$ cat config.mk
export PLATFORM = ihp-sg13g2
export DESIGN_NAME = pipeline_stall_controller
export DESIGN_NICKNAME = d
export VERILOG_FILES = /design/src/rtl/cpu_pipeline_pkg.sv /design/src/rtl/pipeline_stall_controller_sat_counter.sv /design/src/rtl/pipeline_stall_controller.sv
export SDC_FILE = /design/constraint.sdc
export NUM_CORES = 1
export LEC_CHECK = 0
export BUFFER_PORTS_ARGS = -buffer_cell sg13g2_buf_2
export CORE_MARGIN = 20
export CORE_UTILIZATION = 59
export DETAILED_ROUTE_END_ITERATION = 8
export PLACE_DENSITY = 0.88
export RECOVER_POWER = 50
export SYNTH_ARGS = -nofsm -noshare
export SYNTH_HDL_FRONTEND = slang
export SYNTH_HIERARCHICAL = 1
export SYNTH_SLANG_ARGS = --single-unit
$ cat constraint.sdc
create_clock -name clk -period 3 [get_ports clk]
set_input_delay 0.45 -clock clk [delete_from_list [all_inputs] [get_ports clk]]
set_output_delay 0.45 -clock clk [all_outputs]
set_load 0.005 [all_outputs]
$ cat src/rtl/cpu_pipeline_pkg.sv
// Shared encodings for the CPU pipeline control blocks.
package cpu_pipeline_pkg;
  localparam logic [4:0] REG_ZERO          = 5'd0;
  localparam logic       REG_WRITE_SRC_MEM = 1'b1;
  localparam logic [1:0] NEXT_PC_SEQ       = 2'd0;

  typedef enum logic {
    IDLE = 1'b0,
    BUSY = 1'b1
  } mc_state_t;
endpackage

$ cat src/rtl/pipeline_stall_controller_sat_counter.sv
// Saturating up-counter with synchronous active-low clear; sticks at all-ones.
module sat_counter #(
  parameter int WIDTH = 32
) (
  input  logic             clk,
  input  logic             reset_n,
  input  logic             inc,
  output logic [WIDTH-1:0] count
);

  always_ff @(posedge clk) begin
    if (!reset_n) begin
      count <= '0;
    end else if (inc && (count != '1)) begin
      count <= count + WIDTH'(1);
    end
  end

endmodule

$ cat src/rtl/pipeline_stall_controller.sv
// Pipeline-register enable/flush/bubble control: load-use stall, EX redirect
// flush and multi-cycle EX freeze with timeout, plus stall/flush counters.
module pipeline_stall_controller
  import cpu_pipeline_pkg::*;
#(
  parameter int MC_TIMEOUT = 64,
  parameter int CNT_WIDTH  = 32
) (
  input  logic                 clk,
  input  logic                 reset_n,
  input  logic [4:0]           id_rs1_address,
  input  logic [4:0]           id_rs2_address,
  input  logic                 id_uses_rs1,
  input  logic                 id_uses_rs2,
  input  logic [4:0]           ex_rd_address,
  input  logic                 ex_reg_wren,
  input  logic                 ex_is_load,
  input  logic                 ex_branch_taken,
  input  logic                 ex_mc_start,
  input  logic                 ex_mc_done,
  output logic                 pc_wren,
  output logic                 if_id_wren,
  output logic                 if_id_flush,
  output logic                 id_ex_wren,
  output logic                 id_ex_bubble,
  output logic                 ex_mem_bubble,
  output logic                 mc_timeout,
  output logic [CNT_WIDTH-1:0] stall_cycles,
  output logic [CNT_WIDTH-1:0] flush_count,
  output mc_state_t            dbg_mc_state
);

  localparam int MC_CNT_W = $clog2(MC_TIMEOUT + 1);
  localparam logic [MC_CNT_W:0] MC_LIMIT = (MC_CNT_W + 1)'(MC_TIMEOUT);

  mc_state_t           mc_state, mc_state_next;
  logic [MC_CNT_W-1:0] mc_cnt, mc_cnt_next;
  logic [MC_CNT_W:0]   mc_cnt_inc;
  logic                mc_timeout_set;
  logic                timeout_hit;
  logic                mc_hold;
  logic                rs1_hit, rs2_hit, load_use;

  assign rs1_hit  = id_uses_rs1 && (id_rs1_address == ex_rd_address);
  assign rs2_hit  = id_uses_rs2 && (id_rs2_address == ex_rd_address);
  assign load_use = (ex_is_load == REG_WRITE_SRC_MEM) && ex_reg_wren &&
                    (ex_rd_address != REG_ZERO) && (rs1_hit || rs2_hit);

  // The cycle whose increment reaches MC_TIMEOUT is the last held cycle.
  assign mc_cnt_inc  = {1'b0, mc_cnt} + (MC_CNT_W + 1)'(1);
  assign timeout_hit = (mc_cnt_inc >= MC_LIMIT);

  assign mc_hold = ((mc_state == BUSY) && !ex_mc_done) ||
                   ((mc_state == IDLE) && ex_mc_start && !ex_mc_done);

  assign dbg_mc_state = mc_state;

  always_ff @(posedge clk) begin
    if (!reset_n) begin
      mc_state   <= IDLE;
      mc_cnt     <= '0;
      mc_timeout <= 1'b0;
    end else begin
      mc_state   <= mc_state_next;
      mc_cnt     <= mc_cnt_next;
      mc_timeout <= mc_timeout || mc_timeout_set;
    end
  end

  always_comb begin
    mc_state_next  = mc_state;
    mc_cnt_next    = mc_cnt;
    mc_timeout_set = 1'b0;
    case (mc_state)
      IDLE: begin
        if (ex_mc_start && !ex_mc_done) begin
          mc_state_next = BUSY;
          mc_cnt_next   = MC_CNT_W'(1);
        end
      end
      BUSY: begin
        if (ex_mc_done) begin
          mc_state_next = IDLE;
          mc_cnt_next   = '0;
        end else if (timeout_hit) begin
          mc_state_next  = IDLE;
          mc_cnt_next    = '0;
          mc_timeout_set = 1'b1;
        end else begin
          mc_cnt_next = mc_cnt_inc[MC_CNT_W-1:0];
        end
      end
      default: begin
        mc_state_next = IDLE;
        mc_cnt_next   = '0;
      end
    endcase
  end

  always_comb begin
    pc_wren       = 1'b0;
    if_id_wren    = 1'b0;
    if_id_flush   = 1'b0;
    id_ex_wren    = 1'b0;
    id_ex_bubble  = 1'b0;
    ex_mem_bubble = 1'b0;
    if (!reset_n) begin
      pc_wren = 1'b0;
    end else if (mc_hold) begin
      ex_mem_bubble = 1'b1;
    end else if (ex_branch_taken) begin
      // The ID instruction is discarded, so a pending load-use is moot.
      pc_wren      = 1'b1;
      if_id_wren   = 1'b1;
      if_id_flush  = 1'b1;
      id_ex_wren   = 1'b1;
      id_ex_bubble = 1'b1;
    end else if (load_use) begin
      id_ex_wren   = 1'b1;
      id_ex_bubble = 1'b1;
    end else begin
      pc_wren    = 1'b1;
      if_id_wren = 1'b1;
      id_ex_wren = 1'b1;
    end
  end

  sat_counter #(.WIDTH(CNT_WIDTH)) u_stall_cnt (
    .clk     (clk),
    .reset_n (reset_n),
    .inc     (!pc_wren),
    .count   (stall_cycles)
  );

  sat_counter #(.WIDTH(CNT_WIDTH)) u_flush_cnt (
    .clk     (clk),
    .reset_n (reset_n),
    .inc     (if_id_flush),
    .count   (flush_count)
  );

endmodule

$ cat ihp-sg13g2_excerpts/config.mk
# From ihp-sg13g2/config.mk (excerpt)
# A value set with ?= is a default, which the design's own settings replace.
export DONT_USE_CELLS += \
sg13g2_lgcp_1 \
sg13g2_sighold \
sg13g2_slgcp_1 \
sg13g2_dfrbp_2
export IO_PLACER_V ?= Metal2
export IO_PLACER_H ?= Metal3
export CORE_MARGIN ?= 17.5
export PLACE_DENSITY ?= 0.65
export MIN_ROUTING_LAYER    ?= Metal2
export MAX_ROUTING_LAYER    ?= Metal5
$ cat ihp-sg13g2_excerpts/tech.lef
# From ihp-sg13g2/lef/sg13g2_tech.lef (excerpt)
LAYER Metal2
  TYPE ROUTING ;
  DIRECTION VERTICAL ;
  PITCH 0.48 ;
  WIDTH 0.20 ;
END Metal2
LAYER Metal3
  TYPE ROUTING ;
  DIRECTION HORIZONTAL ;
  PITCH 0.42 ;
  WIDTH 0.20 ;
END Metal3
LAYER Metal4
  TYPE ROUTING ;
  DIRECTION VERTICAL ;
  PITCH 0.48 ;
  WIDTH 0.20 ;
END Metal4
LAYER Metal5
  TYPE ROUTING ;
  DIRECTION HORIZONTAL ;
  PITCH 0.42 ;
  WIDTH 0.20 ;
END Metal5
# From ihp-sg13g2/lef/sg13g2_stdcell.lef (excerpt)
SITE CoreSite
  CLASS CORE ;
  SIZE 0.48 BY 3.78 ;
END CoreSite
$ cat ihp-sg13g2_excerpts/setRC.tcl
# From ihp-sg13g2/setRC.tcl (excerpt)
# Resistance in kohm and capacitance in pF, per um of wire. Final timing uses extracted values instead.
set_layer_rc -layer Metal2 -resistance 2.53519E-03 -capacitance 1.69121E-04
set_layer_rc -layer Metal3 -resistance 1.54329E-03 -capacitance 1.82832E-04
set_layer_rc -layer Metal4 -resistance 6.31424E-04 -capacitance 1.66454E-04
set_layer_rc -layer Metal5 -resistance 6.84051E-04 -capacitance 8.57431E-05
set_wire_rc -signal -resistance 2.07259E-03 -capacitance 1.73072E-04
set_wire_rc -clock -resistance 2.48603E-03 -capacitance 1.44812E-04
$ cat ihp-sg13g2_excerpts/cells.lib
/* Parts of the Liberty data used for synthesis and timing (excerpt, values as in the source). It
   holds, for a selection of cell families, the type with the most total area after synthesis (run
   1). Some cells of the worst setup path after synthesis (run 1) are included. Some of that path's
   arcs have their delay table, with only the index points near the path's slews and loads. Where
   several tables fit an arc's edges, the slowest sets its delay; tables that set no delay on this
   path are left out. Further tables are examples, with their first few index points only. Other
   cells, attributes and tables are omitted. */
/* ihp-sg13g2/lib/sg13g2_stdcell_typ_1p20V_25C.lib */
library (sg13g2_stdcell_typ_1p20V_25C) {
  delay_model : table_lookup;
  capacitive_load_unit (1,pf);
  leakage_power_unit : "1pW";
  time_unit : "1ns";
  voltage_unit : "1V";
  nom_temperature : 25;
  nom_voltage : 1.2;
  operating_conditions (sg13g2_stdcell_typ_1p20V_25C) {
    process : 1;
    temperature : 25;
    voltage : 1.2;
  }
  lu_table_template (TIMING_DELAY_7x7ds1) {
    variable_1 : input_net_transition;
    variable_2 : total_output_net_capacitance;
  }
  power_lut_template (passive_POWER_7x1ds1) {
    variable_1 : input_transition_time;
  }
  cell (sg13g2_a21oi_1) {
    area : 9.072;
    cell_leakage_power : 114.477;
    pin (Y) {
      direction : "output";
      function : "!((A1*A2)+B1)";
      max_capacitance : 0.3;
      timing () {
        related_pin : "A2";
        timing_sense : negative_unate;
        timing_type : combinational;
        cell_rise (TIMING_DELAY_7x7ds1) {
          index_1 ("0.0186, 0.0966");
          index_2 ("0.001, 0.0234");
          values ( \
            "0.0549455, 0.186451", \
            "0.0831245, 0.219637" \
          );
        }
      }
    }
    pin (A1) {
      direction : "input";
      capacitance : 0.00301392;
    }
    pin (A2) {
      direction : "input";
      capacitance : 0.00304949;
    }
    pin (B1) {
      direction : "input";
      capacitance : 0.00287829;
    }
  }
  cell (sg13g2_buf_4) {
    area : 14.5152;
    pin (X) {
      direction : "output";
      function : "A";
      max_capacitance : 1.2;
      timing () {
        related_pin : "A";
        timing_sense : positive_unate;
        timing_type : combinational;
        cell_fall (TIMING_DELAY_7x7ds1) {
          index_1 ("0.0186, 0.0966, 0.174, 0.3294");
          index_2 ("0.001, 0.0936");
          values ( \
            "0.0624446, 0.126646", \
            "0.0998451, 0.165055", \
            "0.124525, 0.191821", \
            "0.159644, 0.231784" \
          );
        }
      }
    }
    pin (A) {
      direction : "input";
      capacitance : 0.00370215;
    }
  }
  cell (sg13g2_dfrbpq_1) {
    area : 48.9888;
    cell_leakage_power : 510.516;
    pin (Q) {
      direction : "output";
      function : "IQ";
      max_capacitance : 0.3;
    }
    pin (CLK) {
      direction : "input";
      capacitance : 0.00276968;
      internal_power () {
        rise_power (passive_POWER_7x1ds1) {
          index_1 ("0.0186, 0.0966");
          values ( \
            "0.0110468, 0.0106605" \
          );
        }
      }
    }
    pin (D) {
      direction : "input";
      capacitance : 0.00141962;
    }
    pin (RESET_B) {
      direction : "input";
      capacitance : 0.00508666;
    }
    ff (IQ,IQN) {
      clear : "RESET_B'";
      clocked_on : "CLK";
      next_state : "D";
    }
  }
  cell (sg13g2_nand2_1) {
    area : 7.2576;
    pin (Y) {
      direction : "output";
      function : "!(A*B)";
      max_capacitance : 0.3;
      timing () {
        related_pin : "B";
        timing_sense : negative_unate;
        timing_type : combinational;
        cell_fall (TIMING_DELAY_7x7ds1) {
          index_1 ("0.0186, 0.0966, 0.174");
          index_2 ("0.001, 0.0234");
          values ( \
            "0.0350609, 0.128175", \
            "0.0596944, 0.16506", \
            "0.0739712, 0.196359" \
          );
        }
      }
    }
    pin (A) {
      direction : "input";
      capacitance : 0.00288593;
    }
    pin (B) {
      direction : "input";
      capacitance : 0.00297812;
    }
  }
  cell (sg13g2_nand3b_1) {
    area : 12.7008;
    pin (Y) {
      direction : "output";
      function : "!(!A_N*B*C)";
      max_capacitance : 0.3;
      timing () {
        related_pin : "A_N";
        timing_sense : positive_unate;
        timing_type : combinational;
        cell_fall (TIMING_DELAY_7x7ds1) {
          index_1 ("0.0186, 0.0966");
          index_2 ("0.001, 0.0234");
          values ( \
            "0.0761481, 0.214057", \
            "0.107709, 0.245637" \
          );
        }
      }
    }
    pin (A_N) {
      direction : "input";
      capacitance : 0.00222256;
    }
    pin (B) {
      direction : "input";
      capacitance : 0.00297309;
    }
    pin (C) {
      direction : "input";
      capacitance : 0.00298984;
    }
  }
  cell (sg13g2_nand4_1) {
    area : 10.8864;
    cell_leakage_power : 91.5718;
    pin (Y) {
      direction : "output";
      function : "!(A*B*C*D)";
      max_capacitance : 0.3;
    }
    pin (A) {
      direction : "input";
      capacitance : 0.00287103;
    }
    pin (B) {
      direction : "input";
      capacitance : 0.00301034;
    }
    pin (C) {
      direction : "input";
      capacitance : 0.00302907;
    }
    pin (D) {
      direction : "input";
      capacitance : 0.00299934;
    }
  }
  cell (sg13g2_nor4_1) {
    area : 10.8864;
    pin (Y) {
      direction : "output";
      function : "!(A+B+C+D)";
      max_capacitance : 0.3;
      timing () {
        related_pin : "A";
        timing_sense : negative_unate;
        timing_type : combinational;
        cell_rise (TIMING_DELAY_7x7ds1) {
          index_1 ("0.0186, 0.0966, 0.174");
          index_2 ("0.001, 0.0234");
          values ( \
            "0.11587, 0.382602", \
            "0.141161, 0.408673", \
            "0.158012, 0.427982" \
          );
        }
      }
    }
    pin (A) {
      direction : "input";
      capacitance : 0.00298675;
    }
    pin (B) {
      direction : "input";
      capacitance : 0.003003;
    }
    pin (C) {
      direction : "input";
      capacitance : 0.00297233;
    }
    pin (D) {
      direction : "input";
      capacitance : 0.00283259;
    }
  }
  cell (sg13g2_o21ai_1) {
    area : 9.072;
    cell_leakage_power : 126.64;
    pin (Y) {
      direction : "output";
      function : "!((A1+A2)*B1)";
      max_capacitance : 0.3;
      timing () {
        related_pin : "B1";
        timing_sense : negative_unate;
        timing_type : combinational;
        when : "(!A1 * A2)";
        cell_fall (TIMING_DELAY_7x7ds1) {
          index_1 ("0.174, 0.3294, 0.6408");
          index_2 ("0.001, 0.0234");
          values ( \
            "0.0623565, 0.198658", \
            "0.0764785, 0.250706", \
            "0.0946925, 0.325776" \
          );
        }
      }
    }
    pin (A1) {
      direction : "input";
      capacitance : 0.00337155;
    }
    pin (A2) {
      direction : "input";
      capacitance : 0.0033406;
    }
    pin (B1) {
      direction : "input";
      capacitance : 0.00320963;
    }
  }
  cell (sg13g2_xor2_1) {
    area : 14.5152;
    cell_leakage_power : 184.817;
    pin (X) {
      direction : "output";
      function : "(A^B)";
      max_capacitance : 0.3;
      timing () {
        related_pin : "A";
        timing_sense : positive_unate;
        timing_type : combinational;
        when : "!B";
        cell_fall (TIMING_DELAY_7x7ds1) {
          index_1 ("0.0186, 0.0966, 0.174");
          index_2 ("0.001, 0.0234");
          values ( \
            "0.0876569, 0.14919", \
            "0.116582, 0.179129", \
            "0.136023, 0.200303" \
          );
        }
      }
    }
    pin (A) {
      direction : "input";
      capacitance : 0.00574527;
    }
    pin (B) {
      direction : "input";
      capacitance : 0.00513561;
    }
  }
}
Cells and area after synthesis (run 1), for the excerpt's cell types
- instances and area (library cell ; number ; total area (um^2)):
    dfrbpq_1 ; 72 ; 3527.2
    o21ai_1 ; 49 ; 444.5
    a21oi_1 ; 38 ; 344.7
    xor2_1 ; 19 ; 275.8
    nand4_1 ; 25 ; 272.2
    nand2_1 ; 26 ; 188.7
    nand3b_1 ; 4 ; 50.8
    nor4_1 ; 3 ; 32.7
    buf_4 ; 2 ; 29.0
    types not in the excerpt (22) ; 206 ; 2061.1
    all cells ; 444 ; 7226.7

Slew, load and delay along the worst setup path after synthesis (run 1)
No wires, ideal clock.
- path type: input-to-reg
- arrival at the input port: 0.4500 ns
- arc by arc (library cell ; pins ; transitions ; slew at the input (ns) ; load capacitance (pF) ; arc delay (ns)):
    xor2_1 ; A -> X ; fall -> fall ; 0.0000 ; 0.0030 ; 0.0863
    nor4_1 ; A -> Y ; fall -> rise ; 0.0369 ; 0.0031 ; 0.1466
    a22oi_1 ; A1 -> Y ; rise -> fall ; 0.1158 ; 0.0090 ; 0.1206
    nor3_2 ; B -> Y ; fall -> rise ; 0.0915 ; 0.0053 ; 0.1071
    nand2b_1 ; A_N -> Y ; rise -> rise ; 0.0809 ; 0.0144 ; 0.1183
    nand2_1 ; B -> Y ; rise -> fall ; 0.0779 ; 0.0199 ; 0.1404
    nor4_2 ; B -> Y ; fall -> rise ; 0.1344 ; 0.0303 ; 0.3179
    o21ai_1 ; B1 -> Y ; rise -> fall ; 0.3214 ; 0.0175 ; 0.2028
    buf_4 ; A -> X ; fall -> fall ; 0.1637 ; 0.0319 ; 0.1436
    nand3b_1 ; A_N -> Y ; fall -> fall ; 0.0438 ; 0.0030 ; 0.0987
    a21oi_1 ; A2 -> Y ; fall -> rise ; 0.0582 ; 0.0014 ; 0.0717
- arrival time: 2.0040 ns
- required time: 2.8736 ns
- path slack: 0.8696 ns

==> out/summary.txt, run 1 <==
=====================================================================================
Most frequent cells in the layout ...................................... buf_1 (80), dfrbpq_1 (72), tiehi (72)
Max Cap Viol ...........................................................            0
Die extent in y ........................................................     150.7 µm
Worst endpoint required time ...........................................      3.21 ns
WHS Endpoint ...........................................................    mc_cnt[5]
Total count of hold-check failures in the final report .................            0
Synth Register Bits ....................................................           72
Diodes inserted ........................................................            0
Root buffer cell .......................................................        buf_4
DRT Metal2 WL ..........................................................      8527 µm
Metal3 routed wirelength ...............................................      5649 µm
Detailed-routed wire length on Metal4 ..................................       432 µm
Setup repair after global routing missed its margin ....................        false
Dominant register cell in the synthesized netlist ......................     dfrbpq_1
Number of antenna violations at the first check in global routing ......            0
Share of Yosys cell area claimed by the top area cell type .............       48.81%
Clock Tree Buf Depth ...................................................            2
Crit Path Max Fanout ...................................................            7
Max-slew violation total from the final report .........................            0
Most frequent standard cell in the layout excluding fill and tap cells .        buf_1
Largest vdd supply drop ................................................     2.358 mV
Cell Area, Synth .......................................................     7227 µm²
Average size of a mapped cell ..........................................    16.28 µm²
Sw frac ................................................................       15.24%
Buffers inserted during post-CTS setup optimization ....................            0
Proportion of synthesized chip area in sequential cells ................       48.81%
Total congestion overflow after global routing .........................            0
Launching point of the worst reg2reg path .............................. dbg_mc_state
Leak Pwr ...............................................................     210.9 nW
Width of the chip ......................................................     150.7 µm
# resized after CTS ....................................................            0
Number of hold-repair buffers added at the cts stage ...................            0
Power Internal .........................................................     1.747 mW
Net count, final .......................................................          656
Final Hold Slack .......................................................    0.2935 ns
Combinational group share of total power ...............................         3.6%
Total setup violations reported at the end of the flow .................            0
Critical Path AT .......................................................      2.47 ns
Via count of the routed design .........................................         3773
Total iterations of the first detailed-routing run .....................            4
Tapcells inserted ......................................................            0
Hold path depth ........................................................            2
Type of element launching the critical path ............................    input pin
Clock buffer count from CTS ............................................           17
Clock latency of the later-clocked register in the worst-skew pair .....      0.34 ns
Quantity of I/O buffers inserted on ports ..............................           95
Post-synthesis to final-layout area growth .............................       23.58%
Clock network fraction of total power ..................................        32.6%
Ratio of cells with drive above 1 in the final layout ..................       11.13%
Pwr Density ............................................................ 230.8 nW/µm²
Maximum clock rate .....................................................    441.7 MHz
Headroom to the max-slew limit .........................................       84.08%
Type of the worst min-delay path ....................................... register to register
Global-route wire length before repair .................................     22670 µm
Pin count of the biggest net entering global routing ...................           17
Number of warning messages in the yosys log ............................            5
CTS tree ...............................................................        built
Routed wire length .....................................................     14610 µm
Global placement routability congestion ................................       0.5198
Sequential cell fraction of total power ................................        63.8%
Core Area ..............................................................    11680 µm²
Pins over their fanout limit ...........................................            1
Standard-cell row count ................................................           28
Reg2reg setup slack ....................................................      0.79 ns
Worst hold path startpoint .............................................    mc_cnt[5]
Share of the cycle needed by the critical path after routing ...........       75.46%
Slew of the pin with the lowest slew margin ............................    0.3992 ns
Reg2Reg Capture Point .................................................. u_flush_cnt/count[27]
Cells after synthesis ..................................................          444
DRC violations left ....................................................            0
Global routing usage summed across all routing layers ..................       8.902%
Detailed Place HPWL ....................................................     11300 µm
Ratio of routed vias to standard cells .................................        5.914
Count of pins on the block boundary ....................................           96
Initial core utilization ...............................................       61.85%
Post-synthesis cell type with the largest combined area ................     dfrbpq_1
Result of the run ...................................................... finished, violations left
Remaining number of nets flagged by the antenna check after routing ....            0
Clock sink total .......................................................           72
Setup Crit Path Kind ................................................... input pin to register
Reported net switching power ...........................................    0.3141 mW
Via count of the first global-routing pass .............................         3581
Fin Setup TNS ..........................................................         0 ns
Worst r2r path cells ...................................................            9
Unique masters post-synth ..............................................           31
Area of the die ........................................................    22700 µm²
Setup skew after layout ................................................  0.004416 ns
Minimum clock period ...................................................     2.264 ns
CTS clock-pin slew for the worst setup and hold paths ..................      0.03 ns
Area contributors post-synth ........................................... dfrbpq_1 (49%), o21ai_1 (6.2%), a21oi_1 (4.8%)
Per-cell routed wire length ............................................     22.90 µm
Violated checks ........................................................ fanout limit
Deepest level of the CTS H-tree ........................................            4
Sort of element at the end of the critical path ........................     register
Count of routing violations after the opening detailed-route iteration .          261
=====================================================================================
-- kinds of logic after synthesis --
group                  Yosys count  synth area share, %
AND/OR/NAND/NOR                212                29.48
other                            3               0.3013
flip-flops                      72                48.81
XOR/XNOR                        31                6.227
multiplexers                     2               0.5021
AO/OA/AOI/OAI                   92                11.80
buffers and inverters           32                2.887
-- power groups by stage --
stage / logic, mW / clock network, mW / registers (mW)
2_1_floorplan: 0.0407 / 0 / 1.33
3_3_place_gp: 0.0694 / 0 / 1.33
3_5_place_dp: 0.0714 / 0 / 1.33
4_1_cts: 0.0723 / 0.682 / 1.32
5_1_grt: 0.0820 / 0.719 / 1.32
6_report: 0.0735 / 0.672 / 1.32
-- layout make-up --
cell class | instances | area [µm²]
clock buffer | 17 | 391.9
clock inverter | 8 | 43.55
fill | 555 | 2754
inverter | 21 | 114.3
multi-input combinational | 337 | 3469
sequential | 72 | 3527
tie | 72 | 522.5
timing repair buffer | 111 | 861.8
-- critical path: stages --
cell and delay (ns):
buf_2 0.08, xor2_1 0.12, nor4_1 0.19, a22oi_1 0.15, nor3_2 0.13, nand2b_1 0.16
nand2_1 0.19, nor4_2 0.28, nand4_1 0.41, or3_1 0.22, a21oi_1 0.08
-- per-layer routing --
layer / track usage [%] / share of wire (%) / up-vias
Metal1: - / - / 1939
Metal5: 0 / 0 / -
Metal4: 0.06191 / 3.0 / 0
Metal2: 24.91 / 58 / 1730
Metal3: 12.18 / 39 / 104
-- stage by stage --
| step | total power [mW] | std cells | setup WS (ns) | util (%) | instance area (µm²) |
|---|---|---|---|---|---|
| global route | 2.117 | 638 | 0.6326 | 76.43 | 8930 |
| detailed placement | 1.400 | 613 | 0.4574 | 73.70 | 8611 |
| CTS | 2.070 | 638 | 0.7774 | 77.42 | 9047 |
| finish | 2.061 | 638 | 0.7362 | 76.43 | 8930 |
| global placement | 1.398 | 613 | 0.5653 | 73.70 | 8611 |
| floorplan | 1.368 | 513 | 0.8696 | - | 7728 |
-- flip-flops by register name (all words and copies together) (netlist names) --
signal             flops
mc_cnt                 6
mc_timeout             1
u_stall_cnt/count     32
dbg_mc_state           1
u_flush_cnt/count     32
-- cell usage after synthesis (6+ instances only) --
library cell  count
nor3_1            6
dfrbpq_1         72
xor2_1           19
xnor2_1          12
nand3_1          25
or3_1            10
nor2b_1           7
a21oi_1          38
nand2_1          26
and2_1           25
and3_1           11
buf_1             9
nand4_1          25
o21ai_1          49
or3_2            14
nand2b_1          9
nor2_1           31
inv_1            21
-- worst max path at each step --
stage	from	end	slack [ns]	cells after the start
6_report	ex_rd_address[1]	u_stall_cnt/count[27]	0.74	11
2_1_floorplan	id_rs1_address[2]	u_stall_cnt/count[13]	0.87	11
3_3_place_gp	ex_rd_address[1]	u_stall_cnt/count[12]	0.57	12
4_1_cts	ex_rd_address[1]	u_stall_cnt/count[27]	0.78	11
3_5_place_dp	ex_rd_address[1]	u_stall_cnt/count[27]	0.46	11
5_1_grt	dbg_mc_state	u_flush_cnt/count[26]	0.63	9
Note: power is estimated with default switching activity, not from simulation.
==> run 2, diff against run 1 <==
ABC_AREA = 1   (was not set)
CORE_UTILIZATION = 57   (was 59)
PLACE_DENSITY = 0.83   (was 0.88)
clock period = 2.25 ns   (was 3 ns; I/O delays follow)
==> run 2 against run 1 <==
The flow still finishes with violations (fanout limit). Combinational power rose to 3.8 times the previous value. Worst setup slack worse by 0.62 ns. Die area up 15%. Critical endpoint is now u_flush_cnt/count[3]. Largest power group unchanged.
==> out/summary.txt, run 2 <==
=====================================================================================
Cells after synthesis ..................................................          650
Area contributors post-synth ........................................... dfrbpq_1 (42%), nand2_1 (11%), nor2_1 (10%)
Pwr Density ............................................................ 294.2 nW/µm²
Most frequent standard cell in the layout excluding fill and tap cells .      nand2_1
Pins over their fanout limit ...........................................            1
Total count of hold-check failures in the final report .................            0
Ratio of routed vias to standard cells .................................        5.255
Fill cells .............................................................          752
Type of the worst min-delay path ....................................... input pin to register
Post-placement setup slack .............................................  -0.06564 ns
Multi-input combinational cell area ....................................     4122 µm²
Synth Register Bits ....................................................           72
Cell with the biggest individual delay on the critical path ............     dfrbpq_2
Type of element launching the critical path ............................     register
Cell Area, Synth .......................................................     8441 µm²
Average size of a mapped cell ..........................................    12.99 µm²
Clock sink total .......................................................           72
Worst setup margin .....................................................    0.1155 ns
CTS clock-pin slew for the worst setup and hold paths ..................      0.03 ns
Number of warning messages in the yosys log ............................            5
Root buffer cell .......................................................        buf_4
Proportion of synthesized chip area in sequential cells ................       41.79%
Critical Path AT .......................................................      2.34 ns
Per-cell routed wire length ............................................     19.28 µm
Most used standard cells in the synthesized netlist .................... nand2_1 (128), nor2_1 (120), inv_1 (78), dfrbpq_1 (72), nand3_1 (67)
Count of routing violations after the opening detailed-route iteration .          324
Worst endpoint required time ...........................................      2.46 ns
CTS tree ...............................................................        built
Headroom to the max-slew limit .........................................       89.37%
Width of the chip ......................................................     161.7 µm
Global placement routability congestion ................................       0.5038
Number of hold-repair buffers added at the cts stage ...................            0
Core Area ..............................................................    14230 µm²
Number of antenna violations at the first check in global routing ......            0
Routed wire length .....................................................     16850 µm
Ratio of cells with drive above 1 in the final layout ..................       10.30%
Net count, final .......................................................          892
Unique masters post-synth ..............................................           27
Minimum clock period ...................................................     2.135 ns
Total setup violations reported at the end of the flow .................            0
Via count of the routed design .........................................         4593
Clock latency of the later-clocked register in the worst-skew pair .....      0.33 ns
Remaining number of nets flagged by the antenna check after routing ....            0
Violated checks ........................................................ fanout limit
Clock buffer count from CTS ............................................           17
Share of Yosys cell area claimed by the top area cell type .............       41.79%
Tapcells inserted ......................................................            0
Deepest level of the CTS H-tree ........................................            4
Summed area of non-filler cells in the final layout ....................    10280 µm²
Pin count of the biggest net entering global routing ...................           17
Largest vdd supply drop ................................................     5.629 mV
Result of the run ...................................................... finished, violations left
Setup skew after layout ................................................  0.005987 ns
Share of the cycle needed by the critical path after routing ...........       94.87%
Post-synthesis cell type with the largest combined area ................     dfrbpq_1
Via count of the first global-routing pass .............................         4443
Most frequent cells in the layout ...................................... nand2_1 (131), nor2_1 (120), buf_1 (107)
Die extent in y ........................................................     161.7 µm
Dominant cell by count in the synthesized netlist ......................      nand2_1
Slew of the pin with the lowest slew margin ............................    0.2666 ns
Total congestion overflow after global routing .........................            0
Quantity of I/O buffers inserted on ports ..............................           95
Max-slew violation total from the final report .........................            0
Cell breakdown of the critical path .................................... nand2_2 > nor3_2 > nand4_1 > nor3_2 > nand4_1 > buf_2 > nor3_2 > nand4_1 > nor3_2 > nand4_1 > buf_1 > nand2_2 > inv_4 > buf_1 > nor2_1 > nor2_1
Initial core utilization ...............................................       59.31%
Setup Crit Path Kind ................................................... register to register
Max Cap Viol ...........................................................            0
Dominant register cell in the synthesized netlist ......................     dfrbpq_1
Diodes inserted ........................................................            0
Total iterations of the first detailed-routing run .....................            4
DRC violations left ....................................................            0
Placed Area ............................................................     9854 µm²
Sort of element at the end of the critical path ........................     register
Reg2reg setup slack ....................................................      0.12 ns
Total area of sequential cells .........................................     3533 µm²
Final Hold Slack .......................................................    0.2192 ns
Clock Tree Buf Depth ...................................................            2
Peak per-stage delay on the critical path ..............................      0.22 ns
Maximum clock rate .....................................................    468.5 MHz
Crit Path Max Fanout ...................................................            6
Global routing usage summed across all routing layers ..................       8.913%
Registers with the most flip-flops ..................................... u_flush_cnt/count (32), u_stall_cnt/count (32), mc_cnt (6)
Standard-cell row count ................................................           31
Count of pins on the block boundary ....................................           96
Leak Pwr ...............................................................     283.0 nW
Post-synthesis to final-layout area growth .............................       21.78%
Overall power consumption ..............................................     3.024 mW
Area of the die ........................................................    26140 µm²
Detailed Place HPWL ....................................................     13770 µm
Global-route wire length before repair .................................     27450 µm
=====================================================================================
-- run 2: cell count changes after synthesis, sizes merged, moves of 14 or more --
cell,previous run,this run
inv,21,81
xor2,19,5
buf,11,25
nand3,25,67
nand2,26,137
o21ai,49,14
or3,24,0
xnor2,12,33
nor2,31,124
and2,25,2
-- run 2: cell type report --
cell class	count	share of cell area, %
clock buffer	17	3.813
clock inverter	8	0.4237
inverter	81	4.413
multi-input combinational	469	40.11
sequential	72	34.37
tie	72	5.084
timing repair buffer	155	11.79
-- run 2: kinds of logic (layout without fill, tap and decap cells) --
kind of cell,count (synthesis),in the layout,synth area share (%)
buffers and inverters,106,261,8.942
other,3,72,0.2580
AND/OR/NAND/NOR,387,387,37.68
AO/OA/AOI/OAI,44,44,4.794
flip-flops,72,72,41.79
XOR/XNOR,38,38,6.535
-- run 2: path summary, 6_finish.rpt --
check	start	to	cells past startpoint
setup / recovery	u_flush_cnt/count[0]	u_flush_cnt/count[3]	16
hold / removal	reset_n	mc_cnt[4]	3
setup reg to reg	u_flush_cnt/count[0]	u_flush_cnt/count[3]	16
hold reg to reg	u_stall_cnt/count[31]	u_stall_cnt/count[31]	2
-- run 2: where the power goes --
part,total (mW),switching [mW],internal [mW]
Combinational,0.279,0.168,0.111
Clock,0.903,0.358,0.545
Sequential,1.84,0.0372,1.80
Total,3.02,0.563,2.46
-- run 2: worst max-delay path, delay by kind of cell, from the launching register on --
| family | cells | cell delay [ns] |
|---|---|---|
| buf+inv | 4 | 0.40 |
| flops | 1 | 0.22 |
| simple gates | 12 | 1.41 |
-- run 2: per-layer routing --
layer / wire length, µm / vias to the layer above / track usage, % / part of all wire (%)
Metal1: - / 2465 / - / -
Metal2: 9704 / 1977 / 25.24 / 58
Metal3: 6397 / 151 / 11.94 / 38
Metal4: 749 / 0 / 0.1223 / 4.4
Metal5: 0 / - / 0 / 0
-- run 2: timing repair --
action | CTS | global route
endpoints found under the setup margin | 12 | 51
pin swaps | 3 | 8
gates resized for setup | 1 | 11
setup buffers | 3 | 9
-- run 2: through the flow --
stage | TNS (ns) | utilization [%] | cells
after floorplan | 0 | - | 719
after global placement | 0 | 69.25 | 837
after detailed placement | -0.1059 | 69.25 | 837
after CTS | 0 | 72.49 | 865
after global routing | -0.7400 | 72.23 | 874
final | 0 | 72.23 | 874
==> run 3, diff against run 2 <==
MAX_ROUTING_LAYER = Metal4   (was not set)
==> run 3 against run 2 <==
The run still ends with fanout limit unresolved. Worst setup slack better by 0.00089 ns. Register-to-register slack about the same. Sequential power about the same. Critical path type unchanged. Largest cell class unchanged. Largest power group unchanged.
==> out/summary.txt, run 3 (same netlist as run 2, synthesis figures left out) <==
=====================================================================================
Core Area ..............................................................    14230 µm²
Metal3 routed wirelength ...............................................      6446 µm
Cell family with most CP delay ......................................... simple AND/OR/NAND/NOR gates
Routed wire length .....................................................     16980 µm
Result of the run ...................................................... finished, violations left
Total setup violations reported at the end of the flow .................            0
Placed cells ...........................................................          837
Net count, final .......................................................          897
Pin count of the biggest net entering global routing ...................           17
Global placement routability congestion ................................       0.6223
Setup Crit Path Kind ................................................... register to register
Diodes inserted ........................................................            0
Fill cells .............................................................          746
Maximum clock rate .....................................................    468.7 MHz
Sort of element at the end of the critical path ........................     register
Minimum clock period ...................................................     2.134 ns
Detailed Place HPWL ....................................................     13770 µm
Width of the chip ......................................................     161.7 µm
Buf/Inv on CP ..........................................................            4
Leak Pwr ...............................................................     281.6 nW
Ratio of cells with drive above 1 in the final layout ..................       10.35%
Total count of hold-check failures in the final report .................            0
Quantity of I/O buffers inserted on ports ..............................           95
Tapcells inserted ......................................................            0
Post-placement setup slack .............................................  -0.06564 ns
Remaining number of nets flagged by the antenna check after routing ....            0
Per-cell routed wire length ............................................     19.31 µm
DRT Metal2 WL ..........................................................      9778 µm
Setup skew after layout ................................................  0.006045 ns
Initial core utilization ...............................................       59.31%
Total iterations of the first detailed-routing run .....................            4
Violated checks ........................................................ fanout limit
Via count of the first global-routing pass .............................         4455
Via count of the routed design .........................................         4633
Global routing usage summed across all routing layers ..................       12.39%
Clock buffer count from CTS ............................................           17
Type of the worst min-delay path ....................................... input pin to register
Multi-input combinational cell area ....................................     4122 µm²
Share of the cycle needed by the critical path after routing ...........       94.83%
Detailed-routed wire length on Metal4 ..................................       752 µm
Pwr Density ............................................................ 293.1 nW/µm²
Pins over their fanout limit ...........................................            1
Die extent in y ........................................................     161.7 µm
Cell breakdown of the critical path .................................... nand2_2 > nor3_2 > nand4_1 > nor3_2 > nand4_1 > buf_2 > nor3_2 > nand4_1 > nor3_2 > nand4_1 > buf_1 > nand2_2 > inv_4 > buf_1 > nor2_1 > nor2_1
Clock Tree Buf Depth ...................................................            2
Count of non-filler cells in the finished layout .......................          879
Number of antenna violations at the first check in global routing ......            0
Ratio of routed vias to standard cells .................................        5.271
Max Cap Viol ...........................................................            0
Crit Path Max Fanout ...................................................            6
Total congestion overflow after global routing .........................            0
DRC violations left ....................................................            0
Clock sink total .......................................................           72
Post-synthesis to final-layout area growth .............................       22.23%
Worst endpoint required time ...........................................      2.46 ns
Standard-cell row count ................................................           31
Peak per-stage delay on the critical path ..............................      0.22 ns
Type of element launching the critical path ............................     register
CTS clock-pin slew for the worst setup and hold paths ..................      0.03 ns
Area of the die ........................................................    26140 µm²
Worst setup margin .....................................................    0.1164 ns
Count of routing violations after the opening detailed-route iteration .          311
Most frequent standard cell in the layout excluding fill and tap cells .      nand2_1
Global-route wire length before repair .................................     27500 µm
Root buffer cell .......................................................        buf_4
Slew of the pin with the lowest slew margin ............................    0.2666 ns
Critical Path AT .......................................................      2.34 ns
Largest vdd supply drop ................................................     5.640 mV
Fin Setup TNS ..........................................................         0 ns
Clock latency of the later-clocked register in the worst-skew pair .....      0.33 ns
CTS tree ...............................................................        built
Deepest level of the CTS H-tree ........................................            4
Total area of sequential cells .........................................     3533 µm²
Headroom to the max-slew limit .........................................       89.37%
Registers with the most flip-flops ..................................... u_flush_cnt/count (32), u_stall_cnt/count (32), mc_cnt (6)
Cell with the biggest individual delay on the critical path ............     dfrbpq_2
Number of hold-repair buffers added at the cts stage ...................            0
Max-slew violation total from the final report .........................            0
Count of pins on the block boundary ....................................           96
Most frequent cells in the layout ...................................... nand2_1 (131), nor2_1 (120), buf_1 (111)
=====================================================================================
run 3: worst register-to-register path: stages, from the launching register on:
cell      delay, ns
dfrbpq_2       0.22
nand2_2        0.08
nor3_2         0.12
nand4_1        0.17
nor3_2         0.15
nand4_1        0.11
buf_2          0.11
nor3_2         0.08
nand4_1        0.17
nor3_2         0.16
nand4_1        0.16
buf_1          0.11
nand2_2        0.07
inv_4          0.06
buf_1          0.12
nor2_1         0.08
nor2_1         0.05
run 3: worst paths after layout:
kind,startpoint,end,slack (ns),cells after the start
setup reg to reg,u_flush_cnt/count[0],u_flush_cnt/count[3],0.12,16
setup / recovery,u_flush_cnt/count[0],u_flush_cnt/count[3],0.12,16
hold / removal,reset_n,mc_cnt[4],0.22,3
hold reg to reg,u_stall_cnt/count[31],u_stall_cnt/count[31],0.29,2
run 3: timing repair:
item	4_1_cts	5_1_grt
setup buffers	3	14
pin swaps	3	8
hold endpoints to repair	0	0
resized for setup	1	12
endpoints found under the setup margin	12	51
run 3: where the power goes:
part | switching (mW) | internal (mW) | total (mW)
Clock | 0.356 | 0.545 | 0.902
Combinational | 0.169 | 0.111 | 0.280
Sequential | 0.0374 | 1.80 | 1.84
Total | 0.562 | 2.46 | 3.02
run 3: per-layer routing:
metal,part of all wire [%],up-vias,global-route usage [%]
Metal4,4.4,0,0.1048
Metal5,0,-,-
Metal1,-,2476,-
Metal3,38,155,11.89
Metal2,58,2002,25.33
run 3: area by class of cell:
class                      count  area share [%]
inverter                      81           4.397
sequential                    72           34.24
clock buffer                  17           3.799
multi-input combinational    469           39.96
clock inverter                 8          0.4221
tie                           72           5.065
timing repair buffer         160           12.12
run 3: per-stage QoR:
stage          cell area [µm²]  utilization, %  hold WS, ns  power, mW
3_5_place_dp              9854           69.25       0.2914      2.145
4_1_cts                  10310           72.49       0.2166      3.045
3_3_place_gp              9854           69.25       0.2843      2.129
5_1_grt                  10320           72.50       0.2088      3.131
6_report                 10320           72.50       0.2201      3.024
2_1_floorplan             8941               -       0.2780      2.036
